[src/rtl/multisim_stream_pkg.sv]
// Shared types and helpers for the multisim stream blocks.
// Holds the output-stage state encoding and the occupancy-counter width rule.
package multisim_stream_pkg;

    typedef enum logic [0:0] {
        IDLE = 1'b0,
        SEND = 1'b1
    } stream_state_e;

    // An occupancy counter must represent 0..depth inclusive.
    function automatic int count_width(input int depth);
        return $clog2(depth) + 1;
    endfunction

endpackage

[src/rtl/multisim_sync_fifo.sv]
// Synchronous FIFO with registered occupancy count; DEPTH must be a power of two.
// Pointers wrap naturally, and rdata always shows the current head entry.
module multisim_sync_fifo
    import multisim_stream_pkg::*;
#(
    parameter int DATA_WIDTH = 8,
    parameter int DEPTH      = 4
) (
    input  logic                          clk,
    input  logic                          rst,
    input  logic                          push,
    input  logic                          pop,
    input  logic [DATA_WIDTH-1:0]         wdata,
    output logic [DATA_WIDTH-1:0]         rdata,
    output logic                          full,
    output logic                          empty,
    output logic [count_width(DEPTH)-1:0] count
);

    localparam int PW = $clog2(DEPTH);
    localparam int CW = count_width(DEPTH);
    localparam logic [CW-1:0] DEPTH_C = CW'(DEPTH);

    logic [DATA_WIDTH-1:0] mem_r [DEPTH];
    logic [PW-1:0]         wptr_r;
    logic [PW-1:0]         rptr_r;
    logic [CW-1:0]         count_r;
    logic                  do_push;
    logic                  do_pop;

    assign do_push = push && !full;
    assign do_pop  = pop && !empty;
    assign full    = (count_r == DEPTH_C);
    assign empty   = (count_r == {CW{1'b0}});
    assign count   = count_r;
    assign rdata   = mem_r[rptr_r];

    // Pointer and occupancy bookkeeping.
    always_ff @(posedge clk) begin
        if (rst) begin
            wptr_r  <= {PW{1'b0}};
            rptr_r  <= {PW{1'b0}};
            count_r <= {CW{1'b0}};
        end else begin
            if (do_push) begin
                wptr_r <= wptr_r + PW'(1);
            end
            if (do_pop) begin
                rptr_r <= rptr_r + PW'(1);
            end
            case ({do_push, do_pop})
                2'b10:   count_r <= count_r + CW'(1);
                2'b01:   count_r <= count_r - CW'(1);
                default: count_r <= count_r;
            endcase
        end
    end

    // Storage is data only, so it is left out of reset.
    always_ff @(posedge clk) begin
        if (do_push) begin
            mem_r[wptr_r] <= wdata;
        end
    end

endmodule

[src/rtl/multisim_stream_downsizer.sv]
// Wide-to-narrow stream downsizer: buffers input words in a FIFO and emits each
// word as RATIO beats, least-significant slice first, with last on the final beat.
module multisim_stream_downsizer
    import multisim_stream_pkg::*;
#(
    parameter int OUT_WIDTH  = 8,
    parameter int RATIO      = 8,
    parameter int FIFO_DEPTH = 4
) (
    input  logic                               clk,
    input  logic                               rst,
    input  logic                               in_vld,
    output logic                               in_rdy,
    input  logic [OUT_WIDTH*RATIO-1:0]         in_data,
    output logic                               out_vld,
    input  logic                               out_rdy,
    output logic [OUT_WIDTH-1:0]               out_data,
    output logic                               out_last,
    output logic [count_width(FIFO_DEPTH)-1:0] fifo_count
);

    localparam int IN_WIDTH = OUT_WIDTH * RATIO;
    localparam int BW       = (RATIO > 1) ? $clog2(RATIO) : 1;
    localparam logic [BW-1:0] LAST_BEAT = BW'(RATIO - 1);

    stream_state_e         state_r;
    stream_state_e         state_next;
    logic [BW-1:0]         beat_r;
    logic [BW-1:0]         beat_next;
    logic [IN_WIDTH-1:0]   word_r;
    logic [IN_WIDTH-1:0]   fifo_rdata;
    logic                  fifo_full;
    logic                  fifo_empty;
    logic                  push;
    logic                  pop;
    logic                  is_last;

    // in_rdy looks only at the registered FIFO count, never at out_rdy.
    assign in_rdy = !rst && !fifo_full;
    assign push   = in_vld && in_rdy;

    multisim_sync_fifo #(
        .DATA_WIDTH (IN_WIDTH),
        .DEPTH      (FIFO_DEPTH)
    ) u_fifo (
        .clk   (clk),
        .rst   (rst),
        .push  (push),
        .pop   (pop),
        .wdata (in_data),
        .rdata (fifo_rdata),
        .full  (fifo_full),
        .empty (fifo_empty),
        .count (fifo_count)
    );

    assign is_last = (beat_r == LAST_BEAT);

    // Output-stage next state, beat advance and FIFO pop decision.
    always_comb begin
        state_next = state_r;
        beat_next  = beat_r;
        pop        = 1'b0;
        case (state_r)
            IDLE: begin
                if (!fifo_empty) begin
                    pop        = 1'b1;
                    beat_next  = {BW{1'b0}};
                    state_next = SEND;
                end else begin
                    state_next = IDLE;
                end
            end
            SEND: begin
                if (out_rdy) begin
                    if (!is_last) begin
                        beat_next = beat_r + BW'(1);
                    end else if (!fifo_empty) begin
                        // Chain straight into the next word without a bubble.
                        pop        = 1'b1;
                        beat_next  = {BW{1'b0}};
                        state_next = SEND;
                    end else begin
                        beat_next  = {BW{1'b0}};
                        state_next = IDLE;
                    end
                end else begin
                    beat_next = beat_r;
                end
            end
            default: begin
                beat_next  = {BW{1'b0}};
                state_next = IDLE;
            end
        endcase
    end

    // Output-stage state, beat counter and held word.
    always_ff @(posedge clk) begin
        if (rst) begin
            state_r <= IDLE;
            beat_r  <= {BW{1'b0}};
            word_r  <= {IN_WIDTH{1'b0}};
        end else begin
            state_r <= state_next;
            beat_r  <= beat_next;
            if (pop) begin
                word_r <= fifo_rdata;
            end else begin
                word_r <= word_r;
            end
        end
    end

    assign out_vld  = (state_r == SEND);
    assign out_last = out_vld && is_last;
    assign out_data = out_vld ? word_r[int'(beat_r) * OUT_WIDTH +: OUT_WIDTH]
                              : {OUT_WIDTH{1'b0}};

endmodule

[config.mk]
export PLATFORM = ihp-sg13g2
export DESIGN_NAME = multisim_stream_downsizer
export DESIGN_NICKNAME = d
export VERILOG_FILES = /design/src/rtl/multisim_stream_pkg.sv /design/src/rtl/multisim_sync_fifo.sv /design/src/rtl/multisim_stream_downsizer.sv
export SDC_FILE = /design/constraint.sdc
export NUM_CORES = 1
export LEC_CHECK = 0
export BUFFER_PORTS_ARGS = -buffer_cell sg13g2_buf_2
export CAP_MARGIN = 20
export CORE_MARGIN = 17
export CORE_UTILIZATION = 40
export CTS_BUF_LIST = sg13g2_buf_4 sg13g2_buf_8 sg13g2_buf_16
export CTS_CLUSTER_SIZE = 7
export DETAILED_ROUTE_END_ITERATION = 7
export GPL_TIMING_DRIVEN = 0
export HOLD_SLACK_MARGIN = 0.1
export PLACE_DENSITY = 0.55
export SLEW_MARGIN = 15
export SYNTH_ARGS = -nofsm -noshare
export SYNTH_HDL_FRONTEND = slang
export SYNTH_HIERARCHICAL = 1
export SYNTH_SLANG_ARGS = --single-unit
[constraint.sdc]
create_clock -name clk -period 1.7 [get_ports clk]
set_input_delay 0 -clock clk [delete_from_list [all_inputs] [get_ports clk]]
set_output_delay 0 -clock clk [all_outputs]
set_load 0.05 [all_outputs]
Word-level counts from Yosys, hierarchy flattened
Memories as Yosys holds them, arrays and structs flattened. A register that Yosys moved wholly into a read port is not among the register bits. Cells that the tools add are included.

Flip-flop bits (word level): 11. Memory bits (writable): 256. Output and inout port bits: 14. Memories kept: 1.

Memory list: u_fifo.mem_r (depth 4, width 64, read ports 1, clocked after memory_dff 1, wr ports 1, line multisim_sync_fifo.sv:24) `logic [DATA_WIDTH-1:0] mem_r [DEPTH];`.

Add/subtract/negate cells: 5. Equal/unequal tests: 6. Shift-type cells: 1. Multiplexer cells: 15. Bitwise operators: 1. Reduce and logical (&&, ||, !) cells: 11.

Operators with widths (count): $shiftx 64x7->8 (1); $pmux 3 s2 (2); $mux 3 (3); $mux 8 (1); $mux 1 (7); $add 3x1->3 const B (2); $eq 3x3->1 const B (2); $logic_and 1x1->1 (5); $add 2x1->2 const B (2); $ne 2x2->1 const B (2); $pmux 1 s2 (2); $logic_not 1->1 (3); $logic_not 3->1 (1); $sub 3x1->3 const B (1); $eq 2x1->1 const B (1); $eq 2x2->1 const B (1); $reduce_and 2->1 (1); $reduce_bool 2->1 (1); $not 1->1 (1).

Longest topological paths before layout
Gate-level depths: netlist of run 1.

Word-level depth: 8. Gate-level depth with buffers: 12. Mapped depth without buffers: 8.

Cells and area by module
Netlist of run 1, hierarchy kept.

By module, submodules not included: multisim_sync_fifo (times used 1, cells an instance 679, area an instance 21731.1 um^2); multisim_stream_downsizer (times used 1, cells an instance 348, area an instance 6812.8 um^2).

Worst setup path before layout of run 1
No wires, ideal clock.

Kind: reg-to-reg. From: register u_fifo.count_r[0], in the netlist u_fifo/count[0]. To: memory u_fifo/mem_r[3][10] (netlist bit). Setup time: 0.118 ns. Arrival time: 1.851 ns. Required time: 1.582 ns. Setup slack: -0.269 ns. Stages on the path, launching flop included: 13. Path buffers: 5. Clock period less this slack: 1.969 ns. Path through: dfrbpq_1 buf_16 nand2b_2 nor2_1 nor2_1 and2_1 buf_8 o21ai_1 buf_4 or3_2 buf_16 buf_16 mux2_1.

Word-level cells in the longest chain between the ends: 7.

Ends and longest elaborated chain: start, declared (line multisim_sync_fifo.sv:27) `logic [CW-1:0] count_r;`; start signal, assigned (line multisim_sync_fifo.sv:43) `count_r <= {CW{1'b0}};`; start signal, assigned (line multisim_sync_fifo.sv:52) `2'b10: count_r <= count_r + CW'(1);`; start signal, assigned (line multisim_sync_fifo.sv:53) `2'b01: count_r <= count_r - CW'(1);`; $eq 3x3->1 (line multisim_sync_fifo.sv:33) `assign full = (count_r == DEPTH_C);`; named net fifo_full (line multisim_stream_downsizer.sv:32) `logic fifo_full;`; $logic_not 1->1 (line multisim_stream_downsizer.sv:39) `assign in_rdy = !rst && !fifo_full;`; $logic_and 1x1->1 (line multisim_stream_downsizer.sv:39); named net in_rdy (line multisim_stream_downsizer.sv:13) `output logic in_rdy,`; $logic_and 1x1->1 (line multisim_stream_downsizer.sv:40) `assign push = in_vld && in_rdy;`; named net push (line multisim_stream_downsizer.sv:34) `logic push;`; $logic_and 1x1->1 (line multisim_sync_fifo.sv:31) `assign do_push = push && !full;`; $mux 1 (line multisim_sync_fifo.sv:61) `if (do_push) begin`; $mux 1 (not written as such) (line multisim_sync_fifo.sv:62) `mem_r[wptr_r] <= wdata;`; end, declared (line multisim_sync_fifo.sv:24).

The timed path passes the listed nets, and every way through them passes these cells.

Final worst setup path of run 1
From: register u_fifo.count_r[1], in the netlist u_fifo/count[1]. To: memory u_fifo/mem_r[1][32] (netlist bit).

Word-level cells in the longest chain between the ends: 7.

Ends and longest elaborated chain (line): $eq 3x3->1 (multisim_sync_fifo.sv:33); named net fifo_full (multisim_stream_downsizer.sv:32); $logic_not 1->1 (multisim_stream_downsizer.sv:39); $logic_and 1x1->1 (multisim_stream_downsizer.sv:39); $logic_and 1x1->1 (multisim_stream_downsizer.sv:40); named net push (multisim_stream_downsizer.sv:34); $logic_and 1x1->1 (multisim_sync_fifo.sv:31); $mux 1 (multisim_sync_fifo.sv:61); $mux 1 (not written as such) (multisim_sync_fifo.sv:62).

The timed path passes the listed nets, and every way through them passes these cells.

==> results of run 1 <==
-- worst max path at each step --
stage / from / to / slack (ns) / cells after the start
floorplan: u_fifo/count[1] / u_fifo/mem_r[3][10] / 0.02 / 11
global placement: u_fifo/count[1] / u_fifo/count[2] / 0.04 / 10
detailed placement: u_fifo/count[1] / u_fifo/mem_r[1][45] / -0.84 / 14
CTS: u_fifo/count[0] / u_fifo/mem_r[0][27] / 0.002 / 14
global route: u_fifo/count[1] / u_fifo/mem_r[3][20] / -0.006 / 14
finish: u_fifo/count[1] / u_fifo/mem_r[1][32] / 0.1 / 15
-- cells by family after synthesis --
| family | Yosys count |
|---|---|
| xor gates and xnor gates | 3 |
| muxes | 338 |
| DFF | 333 |
| other | 2 |
| and+or+nand+nor | 172 |
| AOI/OAI and AO/OA | 87 |
| buffers and inverters | 92 |
-- cell type report --
type | count | area share (%)
Buffer | 77 | 4.73
Clock buffer | 58 | 6.60
Clock inverter | 5 | 0.0745
Inverter | 14 | 0.218
Multi-Input combinational cell | 600 | 28.5
Sequential cell | 333 | 44.6
Tie cell | 333 | 6.61
Timing Repair Buffer | 235 | 8.59
-- state kept, by name (all words and copies together), names as in the netlist, named ones only --
signal and cells:
u_fifo/mem_r 256, beat_r 3, u_fifo/count 3, u_fifo/rptr_r 2, u_fifo/wptr_r 2, word_r 64, out_vld 1
-- metrics by stage --
stage	util [%]	setup slack (ns)	power (mW)	instances	cell area, µm²
finish	51.8	0.0958	21.6	1655	36500
CTS	51.4	0.00169	21.8	1642	36200
global placement	44.9	0.0418	14.6	1438	31700
floorplan	-	0.0153	14.1	1358	31000
global route	51.8	-0.00642	22.3	1655	36500
detailed placement	45.6	-0.840	14.7	1507	32200
-- critical path, cell delays in order, from the launching register on --
cell and delay [ns]:
dfrbpq_2 0.19, buf_8 0.07, buf_8 0.07, nor2_2 0.04
nor2_2 0.07, and2_1 0.12, buf_8 0.07, o21ai_1 0.05
buf_4 0.10, buf_8 0.08, nor2b_2 0.06, buf_8 0.08
buf_16 0.09, buf_16 0.08, buf_4 0.13, mux2_1 0.18
-- power by group through the flow --
stage,registers (mW),clock network (mW),logic (mW)
final,12.8,6.89,1.94
after global placement,12.9,0,1.74
after global routing,12.9,7.27,2.13
after floorplan,12.7,0,1.40
after CTS,12.8,7.00,1.95
after detailed placement,12.9,0,1.79
-- placed cells by master, fill, tap and decap left out, types with 47 or more instances in the layout --
| cell | count |
|---|---|
| buf_1 | 50 |
| tiehi | 333 |
| buf_16 | 76 |
| nand2_1 | 80 |
| mux4_1 | 80 |
| buf_2 | 114 |
| dfrbpq_1 | 331 |
| a21oi_2 | 50 |
| buf_8 | 47 |
| mux2_1 | 254 |
| dlygate4sd3_1 | 68 |
| nand2_2 | 50 |
-- per-layer routing --
layer	part of all wire [%]	routed length, µm
Metal2	52	26900
Metal5	0	0
Metal3	47	24000
Metal4	1.2	639
-- repair_timing --
action | in CTS | in global routing
hold buffers | 68 | 0
setup buffers | 4 | 14
pin swaps | 3 | 5
gates resized for setup | 88 | 25
setup endpoints to repair | 314 | 235
hold endpoints to repair | 275 | 0
cloned | 0 | 0
==> run_results.csv, run 1 <==
group,metric,value,unit
status,status,"completed",
finish,multiInputGateArea,10400,µm²
finish,seq_area,16300,µm²
die,pin_count,82,
clock_tree,clkTransAtPathRegs,0.02,ns
synthesis,yosysMostFrequentCell,"dfrbpq_1",
sta,slew_viol_final,0,
route,first_pass_iters,4,
die,die_y,301,µm
global_route,grt_pass1_vias,10390,
synthesis,synthSimpleGateAreaFrac,5.40,%
pwr,peakVddDrop,8830,µV
synthesis,synth_common_cells,"dfrbpq_1 (333), mux2_1 (254), mux4_1 (80), nand2_1 (80)",
sta,setup_viol,0,
route,drt-initial-drc-count,364,
route,drt_wl_total,51.5,mm
route,ant_nets,0,
sta,drv_fanout,0,
sta,clock_skew,0.00849,ns
placed_design,portBuffers,80,
finish,drive_above_1_share,22.4,%
finish,syn2layout_area_growth,28.0,%
finish,n_fill_cell,3644,
clock_tree,cts_buffers,57,
pwr,p_leak,2430,nW
global_route,grt_antenna_before_repair,0,
route,num_vias,9197,
setup_path,path_class,"reg2reg",
sta,finalSetupTns,0,ns
placed_design,dp_hpwl,38.8,mm
min_path,hold_end,"u_fifo/mem_r[2][19]",
synthesis,netlist.area_leader.share,57.2,%
pwr,cellInternalPower,18.1,mW
pwr,switchingPower,3.51,mW
die,die_area,90700,µm²
global_route,grt-busiest-layer,"Metal2",
synthesis,synth-compound-area-share,3.80,%
pwr,p_seq_share,59.2,%
finish,nets,1719,
min_path,min_from,"in_data[19]",
global_route,grt_overflow_total,0,
setup_path,critPathLaunchType,"register",
finish,antenna_cells,0,
clock_tree,htreeDepth,3,
placed_design,gp_congestion,0.471,
setup_path,r2r_setup_slack,0.1,ns
die,core,70500,µm²
global_route,grt_use_metal2,17.5,%
setup_path,regToRegStartpoint,"u_fifo/count[1]",
synthesis,synth_comb_area_leader,"multiplexers",
global_route,grt_pass1_wl,78.0,mm
sta,tightest_slew,0.316,ns
route,post-route-drc-count,0,
setup_path,cp.arrival,1.81,ns
pwr,power_density,592,nW/µm²
run,maxCapViolCount,0,
synthesis,ys_seq_elements,333,
sta,hold_viol,0,
synthesis,synth.cell_area,28500,µm²
sta,worst_slew_margin_rel,87.4,%
sta,hold_slack,0.252,ns
setup_path,r2r_cells,15,
setup_path,critPathMaxFanout,8,
setup_path,critPathCaptureType,"register",
clock_tree,clock_latency,0.33,ns
min_path,hold_depth,3,
global_route,grtUsagemetal4,0,%
global_route,track_usage,7.53,%
synthesis,synth_largest_area_cell,"dfrbpq_1",
synthesis,yosysWarningCount,4,
synthesis,syn_avg_cell_area,27.8,µm²
clock_tree,root_buffer,"buf_8",
sta,period_share,94.4,%
clock_tree,cts_tree,"built",
pwr,sw_frac_of_total,16.2,%
setup_path,r2r-end,"u_fifo/mem_r[1][32]",
die,num_rows,70,
min_path,hp-class,"in2reg",
sta,min_period,1.60,ns
clock_tree,clock_path_buffers,3,
die,start_util,40.5,%
die,nWellTaps,0,
synthesis,synthXorXnorAreaFrac,0.153,%
setup_path,crit_required,1.90,ns
die,die_w,301,µm
global_route,grtUsagemetal3,13.0,%
sta,max_freq,623,MHz
synthesis,synth.yosys.seq_area_share,57.2,%
synthesis,synth_area_leaders,"dfrbpq_1 (57%), mux2_1 (16%), mux4_1 (11%), buf_16 (3.2%), a21oi_2 (2.5%)",
synthesis,ys.flop_type,"dfrbpq_1",
route,viasPerCell,5.56,
synthesis,synthDistinctLibCells,38,
synthesis,synthMuxAreaShare,27.1,%
pwr,p_clk_share,31.8,%
synthesis,syn_inst,1027,
global_route,grt_start_max_net_pins,9,
clock_tree,numClockSinks,333,
route,wire_per_inst,31.1,µm
pwr,pwr-share-comb,9.0,%
Power figures use the tool's default switching activity.
==> inputs of run 2 (changes only) <==
--- a/config.mk
+++ b/config.mk
@@ -14,7 +14,7 @@
 export DETAILED_ROUTE_END_ITERATION = 7
 export GPL_TIMING_DRIVEN = 0
 export HOLD_SLACK_MARGIN = 0.1
-export PLACE_DENSITY = 0.55
+export PLACE_DENSITY = 0.57
 export SLEW_MARGIN = 15
 export SYNTH_ARGS = -nofsm -noshare
 export SYNTH_HDL_FRONTEND = slang
==> constraint.sdc (replaced) <==
create_clock -name clk -period 1.29 [get_ports clk]
set_input_delay 0 -clock clk [delete_from_list [all_inputs] [get_ports clk]]
set_output_delay 0 -clock clk [all_outputs]
set_load 0.05 [all_outputs]
==> run 2 against run 1 <==
- the run now ends with setup timing unresolved
- power increased by 33%
- largest power group unchanged
- critical path depth down 3
- cell count grew 3.6%
- wire length rose by 2.6%
- non-clock buffer count grew 59
==> run_results.csv, run 2 (same netlist as run 1, synthesis figures left out) <==
group,metric,value,unit
status,status,"finished, violations left",
status,violations,"setup timing",
setup_path,crit_top_cell,"buf_16",
finish,largest_reg_flops,256,
die,die_area,90700,µm²
sta,slew_viol_final,0,
route,post-route-drc-count,0,
clock_tree,cts_buffers,57,
finish,syn2layout_area_growth,37.3,%
global_route,grt_pass1_vias,10533,
setup_path,critPathCaptureType,"register",
die,die_w,301,µm
sta,max_freq,699,MHz
setup_path,crit_buf_inv,5,
min_path,hp-class,"in2reg",
die,start_util,40.5,%
setup_path,critPathLaunchType,"register",
placed_design,dp_hpwl,38.8,mm
clock_tree,cts_tree,"built",
run,maxCapViolCount,0,
die,die_y,301,µm
pwr,power_density,733,nW/µm²
finish,drive_above_1_share,25.3,%
clock_tree,root_buffer,"buf_8",
sta,min_period,1.43,ns
global_route,grt_pass1_wl,79.1,mm
die,nWellTaps,0,
route,num_vias,9364,
setup_path,slowest_stage,"or3_2",
sta,tightest_slew,0.313,ns
clock_tree,htreeDepth,3,
sta,drv_fanout,0,
setup_path,cp.arrival,1.64,ns
setup_path,path_class,"reg2reg",
setup_path,crit_required,1.50,ns
die,pin_count,82,
sta,period_share,111,%
placed_design,postPlaceCellArea,32400,µm²
sta,setup_viol,302,
clock_tree,clock_latency,0.33,ns
finish,antenna_cells,0,
pwr,peakVddDrop,19400,µV
setup_path,max_stage_delay,0.19,ns
route,wire_per_inst,30.8,µm
finish,layout_commonest_cell,"tiehi",
placed_design,dp.cells,1507,
pwr,p_leak,2340,nW
placed_design,gp_congestion,0.468,
route,first_pass_iters,4,
global_route,track_usage,7.66,%
finish,finalInstanceArea,39200,µm²
global_route,grt_overflow_total,0,
sta,worst_slew_margin_rel,87.5,%
die,num_rows,70,
route,drt-initial-drc-count,312,
route,viasPerCell,5.46,
die,core,70500,µm²
route,ant_nets,0,
clock_tree,clock_path_buffers,3,
sta,rsz0062_at_grt,"yes",
clock_tree,clkTransAtPathRegs,0.02,ns
route,drt_wl_total,52.8,mm
setup_path,crit_family,"simple AND/OR/NAND/NOR gates",
global_route,grt_antenna_before_repair,0,
sta,clock_skew,0.00954,ns
placed_design,portBuffers,80,
sta,hold_viol,0,
setup_path,crit_chain,"nand2b_2 -> nor2_2 -> nor2_2 -> and2_1 -> o21ai_1 -> buf_4 -> or3_2 -> buf_16 -> buf_16 -> buf_16 -> buf_16 -> mux2_1",
finish,n_fill_cell,3500,
finish,regMostFlops,"u_fifo/mem_r",
clock_tree,numClockSinks,333,
sta,setup_slack,-0.140,ns
finish,fin_cells,1714,
finish,mostFrequentLayoutCells,"tiehi (333), dfrbpq_1 (326), mux2_1 (254)",
finish,nets,1778,
finish,reg_top3,"u_fifo/mem_r x256, word_r x64",
global_route,grt_start_max_net_pins,9,
setup_path,critPathMaxFanout,8,
run 2: changes by cell type in the layout (fill, tap and decap cells not counted), moves of 5 or more:
cell	previous run	this run
buf_8	47	69
dfrbpq_2	2	7
buf_1	50	59
buf_2	114	91
dfrbpq_1	331	326
buf_16	76	125
run 2: power by group:
| group | internal, mW | total, mW | switching, mW |
|---|---|---|---|
| Clock | 5.95 | 9.07 | 3.12 |
| Sequential | 16.3 | 16.9 | 0.574 |
| Combinational | 1.83 | 2.80 | 0.975 |
| Total | 24.1 | 28.8 | 4.67 |
run 2: layout make-up:
type,count,area (µm²),area share [%]
Buffer,67,1730,4.41
Multi-Input combinational cell,600,10400,26.6
Timing Repair Buffer,304,5760,14.7
Clock inverter,5,27.2,0.0694
Tie cell,333,2420,6.16
Inverter,14,88.9,0.227
Sequential cell,333,16300,41.6
Clock buffer,58,2410,6.16
run 2: timing repair:
action                                  CTS  global route
hold endpoints to repair                274             0
gates resized for setup                 284            53
endpoints found under the setup margin  337           328
hold buffers                             66             0
setup buffers                            72            32
pin swaps                                19             5
gates cloned                              0             0
run 2: path summary, 6_finish.rpt:
kind,slack [ns],to,from,cells past startpoint
setup / recovery,-0.14,u_fifo/mem_r[3][31],u_fifo/count[0],12
hold / removal,0.19,u_fifo/wptr_r[0],in_vld,7
setup reg to reg,-0.14,u_fifo/mem_r[3][31],u_fifo/count[0],12
hold reg to reg,0.30,word_r[44],word_r[44],2
run 2: metal layers:
metal / vias up / track usage, % / routed length (µm)
Metal1: 5130 / - / -
Metal2: 4163 / 18.4 / 28700
Metal3: 69 / 12.7 / 23700
Metal4: 2 / 0.0187 / 418
Metal5: - / 0 / 3
run 2: tightest hold or removal path: cells and delay by family:
family / cells / cell delay, ns
buffers and inverters: 3 / 0.26
AND/OR/NAND/NOR: 2 / 0.11
AO/OA/AOI/OAI: 1 / 0.06
XOR/XNOR: 1 / 0.07
run 2: metrics by stage:
step	hold WS, ns	worst slack, ns	total power [mW]	utilization (%)	TNS [ns]
after global routing	0.169	-0.253	29.7	55.6	-56.67
after CTS	0.136	-0.249	28.9	54.8	-47.68
final	0.192	-0.140	28.8	55.6	-24.55
after global placement	0.219	-0.321	19.3	45.3	-49.59
after detailed placement	0.217	-1.16	19.4	46.0	-238.84
after floorplan	0.122	-0.372	18.7	-	-87.32
==> inputs of run 3 (changes only) <==
--- a/config.mk
+++ b/config.mk
@@ -5,16 +5,16 @@
 export SDC_FILE = /design/constraint.sdc
 export NUM_CORES = 1
 export LEC_CHECK = 0
-export BUFFER_PORTS_ARGS = -buffer_cell sg13g2_buf_2
 export CAP_MARGIN = 20
 export CORE_MARGIN = 17
 export CORE_UTILIZATION = 40
 export CTS_BUF_LIST = sg13g2_buf_4 sg13g2_buf_8 sg13g2_buf_16
 export CTS_CLUSTER_SIZE = 7
 export DETAILED_ROUTE_END_ITERATION = 7
+export DONT_BUFFER_PORTS = 1
 export GPL_TIMING_DRIVEN = 0
 export HOLD_SLACK_MARGIN = 0.1
-export PLACE_DENSITY = 0.57
+export PLACE_DENSITY = 0.56
 export SLEW_MARGIN = 15
 export SYNTH_ARGS = -nofsm -noshare
 export SYNTH_HDL_FRONTEND = slang
==> run 3 against run 2 <==
- the flow still finishes with violations (setup timing)
- hold slack improved by 0.014 ns
- clock-buffer cell count unchanged
- global-route usage increased by 0.16 points
==> run_results.csv, run 3 (same netlist as run 1, synthesis figures left out) <==
group,metric,value,unit
status,status,"finished, violations left",
status,violations,"setup timing",
clock_tree,clkTransAtPathRegs,0.03,ns
min_path,min_from,"rst",
global_route,grt_overflow_total,0,
pwr,p_seq_share,58.3,%
global_route,grt_antenna_before_repair,0,
die,num_rows,70,
sta,setup_slack,-0.503,ns
die,core,70500,µm²
sta,max_freq,558,MHz
setup_path,crit_required,1.50,ns
finish,utilization,56.4,%
sta,clock_skew,0.0108,ns
finish,syn2layout_area_growth,39.3,%
setup_path,r2r-end,"u_fifo/mem_r[1][28]",
sta,min_period,1.79,ns
sta,finalSetupTns,-142.42,ns
sta,drv_fanout,0,
finish,mostFrequentLayoutCells,"tiehi (333), dfrbpq_1 (327), mux2_1 (254)",
route,wire_per_inst,33.2,µm
min_path,hp-class,"in2out",
run,maxCapViolCount,0,
global_route,grt_pass1_vias,10401,
pwr,pwr-share-comb,10.2,%
setup_path,critPathCaptureType,"register",
sta,tightest_slew,0.302,ns
placed_design,postPlaceCellArea,31700,µm²
setup_path,critPathMaxFanout,8,
route,viasPerCell,5.67,
global_route,grt_start_max_net_pins,9,
finish,finalInstanceArea,39800,µm²
min_path,hold_end,"in_rdy",
finish,regMostFlops,"u_fifo/mem_r",
pwr,cellInternalPower,24.2,mW
clock_tree,htreeDepth,3,
finish,nets,1703,
pwr,sw_frac_of_total,16.5,%
sta,slew_viol_final,0,
setup_path,regToRegStartpoint,"u_fifo/count[0]",
pwr,p_clk_share,31.5,%
pwr,p_leak,2340,nW
setup_path,cp.arrival,2.00,ns
clock_tree,root_buffer,"buf_8",
clock_tree,cts_buffers,57,
route,post-route-drc-count,0,
route,ant_nets,0,
die,die_area,90700,µm²
finish,multiInputGateArea,10700,µm²
min_path,hold_depth,2,
finish,seq_area,16300,µm²
sta,hold_viol,0,
global_route,grt_pass1_wl,80.4,mm
clock_tree,clock_latency,0.33,ns
setup_path,r2r_setup_slack,-0.50,ns
finish,layout_commonest_cell,"tiehi",
die,die_y,301,µm
clock_tree,clock_path_buffers,3,
route,first_pass_iters,4,
pwr,peakVddDrop,30300,µV
clock_tree,cts_tree,"built",
pwr,switchingPower,4.78,mW
setup_path,path_class,"reg2reg",
sta,period_share,139,%
finish,reg_top3,"u_fifo/mem_r x256, word_r x64",
clock_tree,numClockSinks,333,
placed_design,portBuffers,0,
placed_design,gp_congestion,0.462,
route,drt-initial-drc-count,317,
global_route,track_usage,7.82,%
die,pin_count,82,
placed_design,dp_hpwl,38.7,mm
die,start_util,40.5,%
sta,rsz0062_at_grt,"yes",
route,drt_wl_total,54.4,mm
setup_path,critPathLaunchType,"register",
finish,drive_above_1_share,27.5,%
finish,largest_reg_flops,256,
finish,n_fill_cell,3370,
setup_path,r2r_cells,14,
route,num_vias,9290,
sta,setup_viol,340,
die,nWellTaps,0,
pwr,power_density,729,nW/µm²
finish,antenna_cells,0,
sta,worst_slew_margin_rel,87.9,%
die,die_w,301,µm
## run 3: cell count changes in the layout (fill, tap and decap cells not counted), moves of 12 or more
cell,previous run,this run
buf_4,19,7
buf_8,69,55
nand2_2,51,110
buf_16,125,157
buf_1,59,46
buf_2,91,21
nand2_1,79,20
## run 3: timing repair
action	4_1_cts	5_1_grt
resized for setup	349	120
hold buffers	68	0
setup endpoints to repair	341	342
endpoints found under the hold margin	275	0
pin swaps	26	42
setup buffers	78	28
## run 3: layer usage
metal   GRT usage, %  routed length [µm]
Metal4             0                 396
Metal3          12.9               24200
Metal2          18.9               29800
Metal5             0                   0
## run 3: critical path: stages, from the launching register on
cell	delay [ns]
dfrbpq_2	0.28
buf_16	0.11
nand2b_2	0.08
nor2_2	0.04
nor2_2	0.20
and2_1	0.16
o21ai_1	0.06
buf_4	0.10
buf_8	0.08
nor2b_2	0.06
buf_8	0.09
buf_16	0.09
buf_16	0.08
buf_16	0.07
mux2_1	0.16
## run 3: worst max path at each step
stage | cells after the start | from | slack (ns) | end
2_1_floorplan | 12 | u_fifo/count[0] | -0.37 | u_fifo/mem_r[3][10]
3_3_place_gp | 12 | u_fifo/count[0] | -0.54 | u_fifo/mem_r[0][17]
3_5_place_dp | 14 | u_fifo/count[0] | -1.52 | u_fifo/mem_r[2][7]
4_1_cts | 14 | u_fifo/count[0] | -0.65 | u_fifo/mem_r[3][38]
5_1_grt | 13 | u_fifo/count[0] | -0.61 | u_fifo/mem_r[0][29]
6_report | 14 | u_fifo/count[0] | -0.50 | u_fifo/mem_r[1][28]
## run 3: cell type report
cell class | instances | area share (%)
multi-input cells | 600 | 27.0
clock buffers | 58 | 6.07
inverters | 14 | 0.297
clock inverters | 5 | 0.0684
plain buffers | 67 | 4.84
tie cells | 333 | 6.08
flip-flops and latches | 333 | 41.0
repair buffers | 229 | 14.6
## run 3: power groups by stage
stage                     sequential, mW  combinational (mW)  clock (mW)
after floorplan                     16.8                1.88           0
after global placement              17.0                2.19           0
after detailed placement            17.0                2.27           0
after CTS                           16.9                2.84        9.22
after global routing                17.0                3.20        9.62
final                               16.9                2.97        9.13
## run 3: metrics by stage
stage / hold slack (ns) / total power, mW / cells / setup slack, ns
global route: 0.175 / 29.9 / 1639 / -0.612
finish: 0.206 / 29.0 / 1639 / -0.503
CTS: 0.177 / 29.0 / 1631 / -0.649
global placement: 0.131 / 19.2 / 1358 / -0.539
floorplan: 0.122 / 18.7 / 1358 / -0.372
detailed placement: 0.131 / 19.3 / 1427 / -1.52
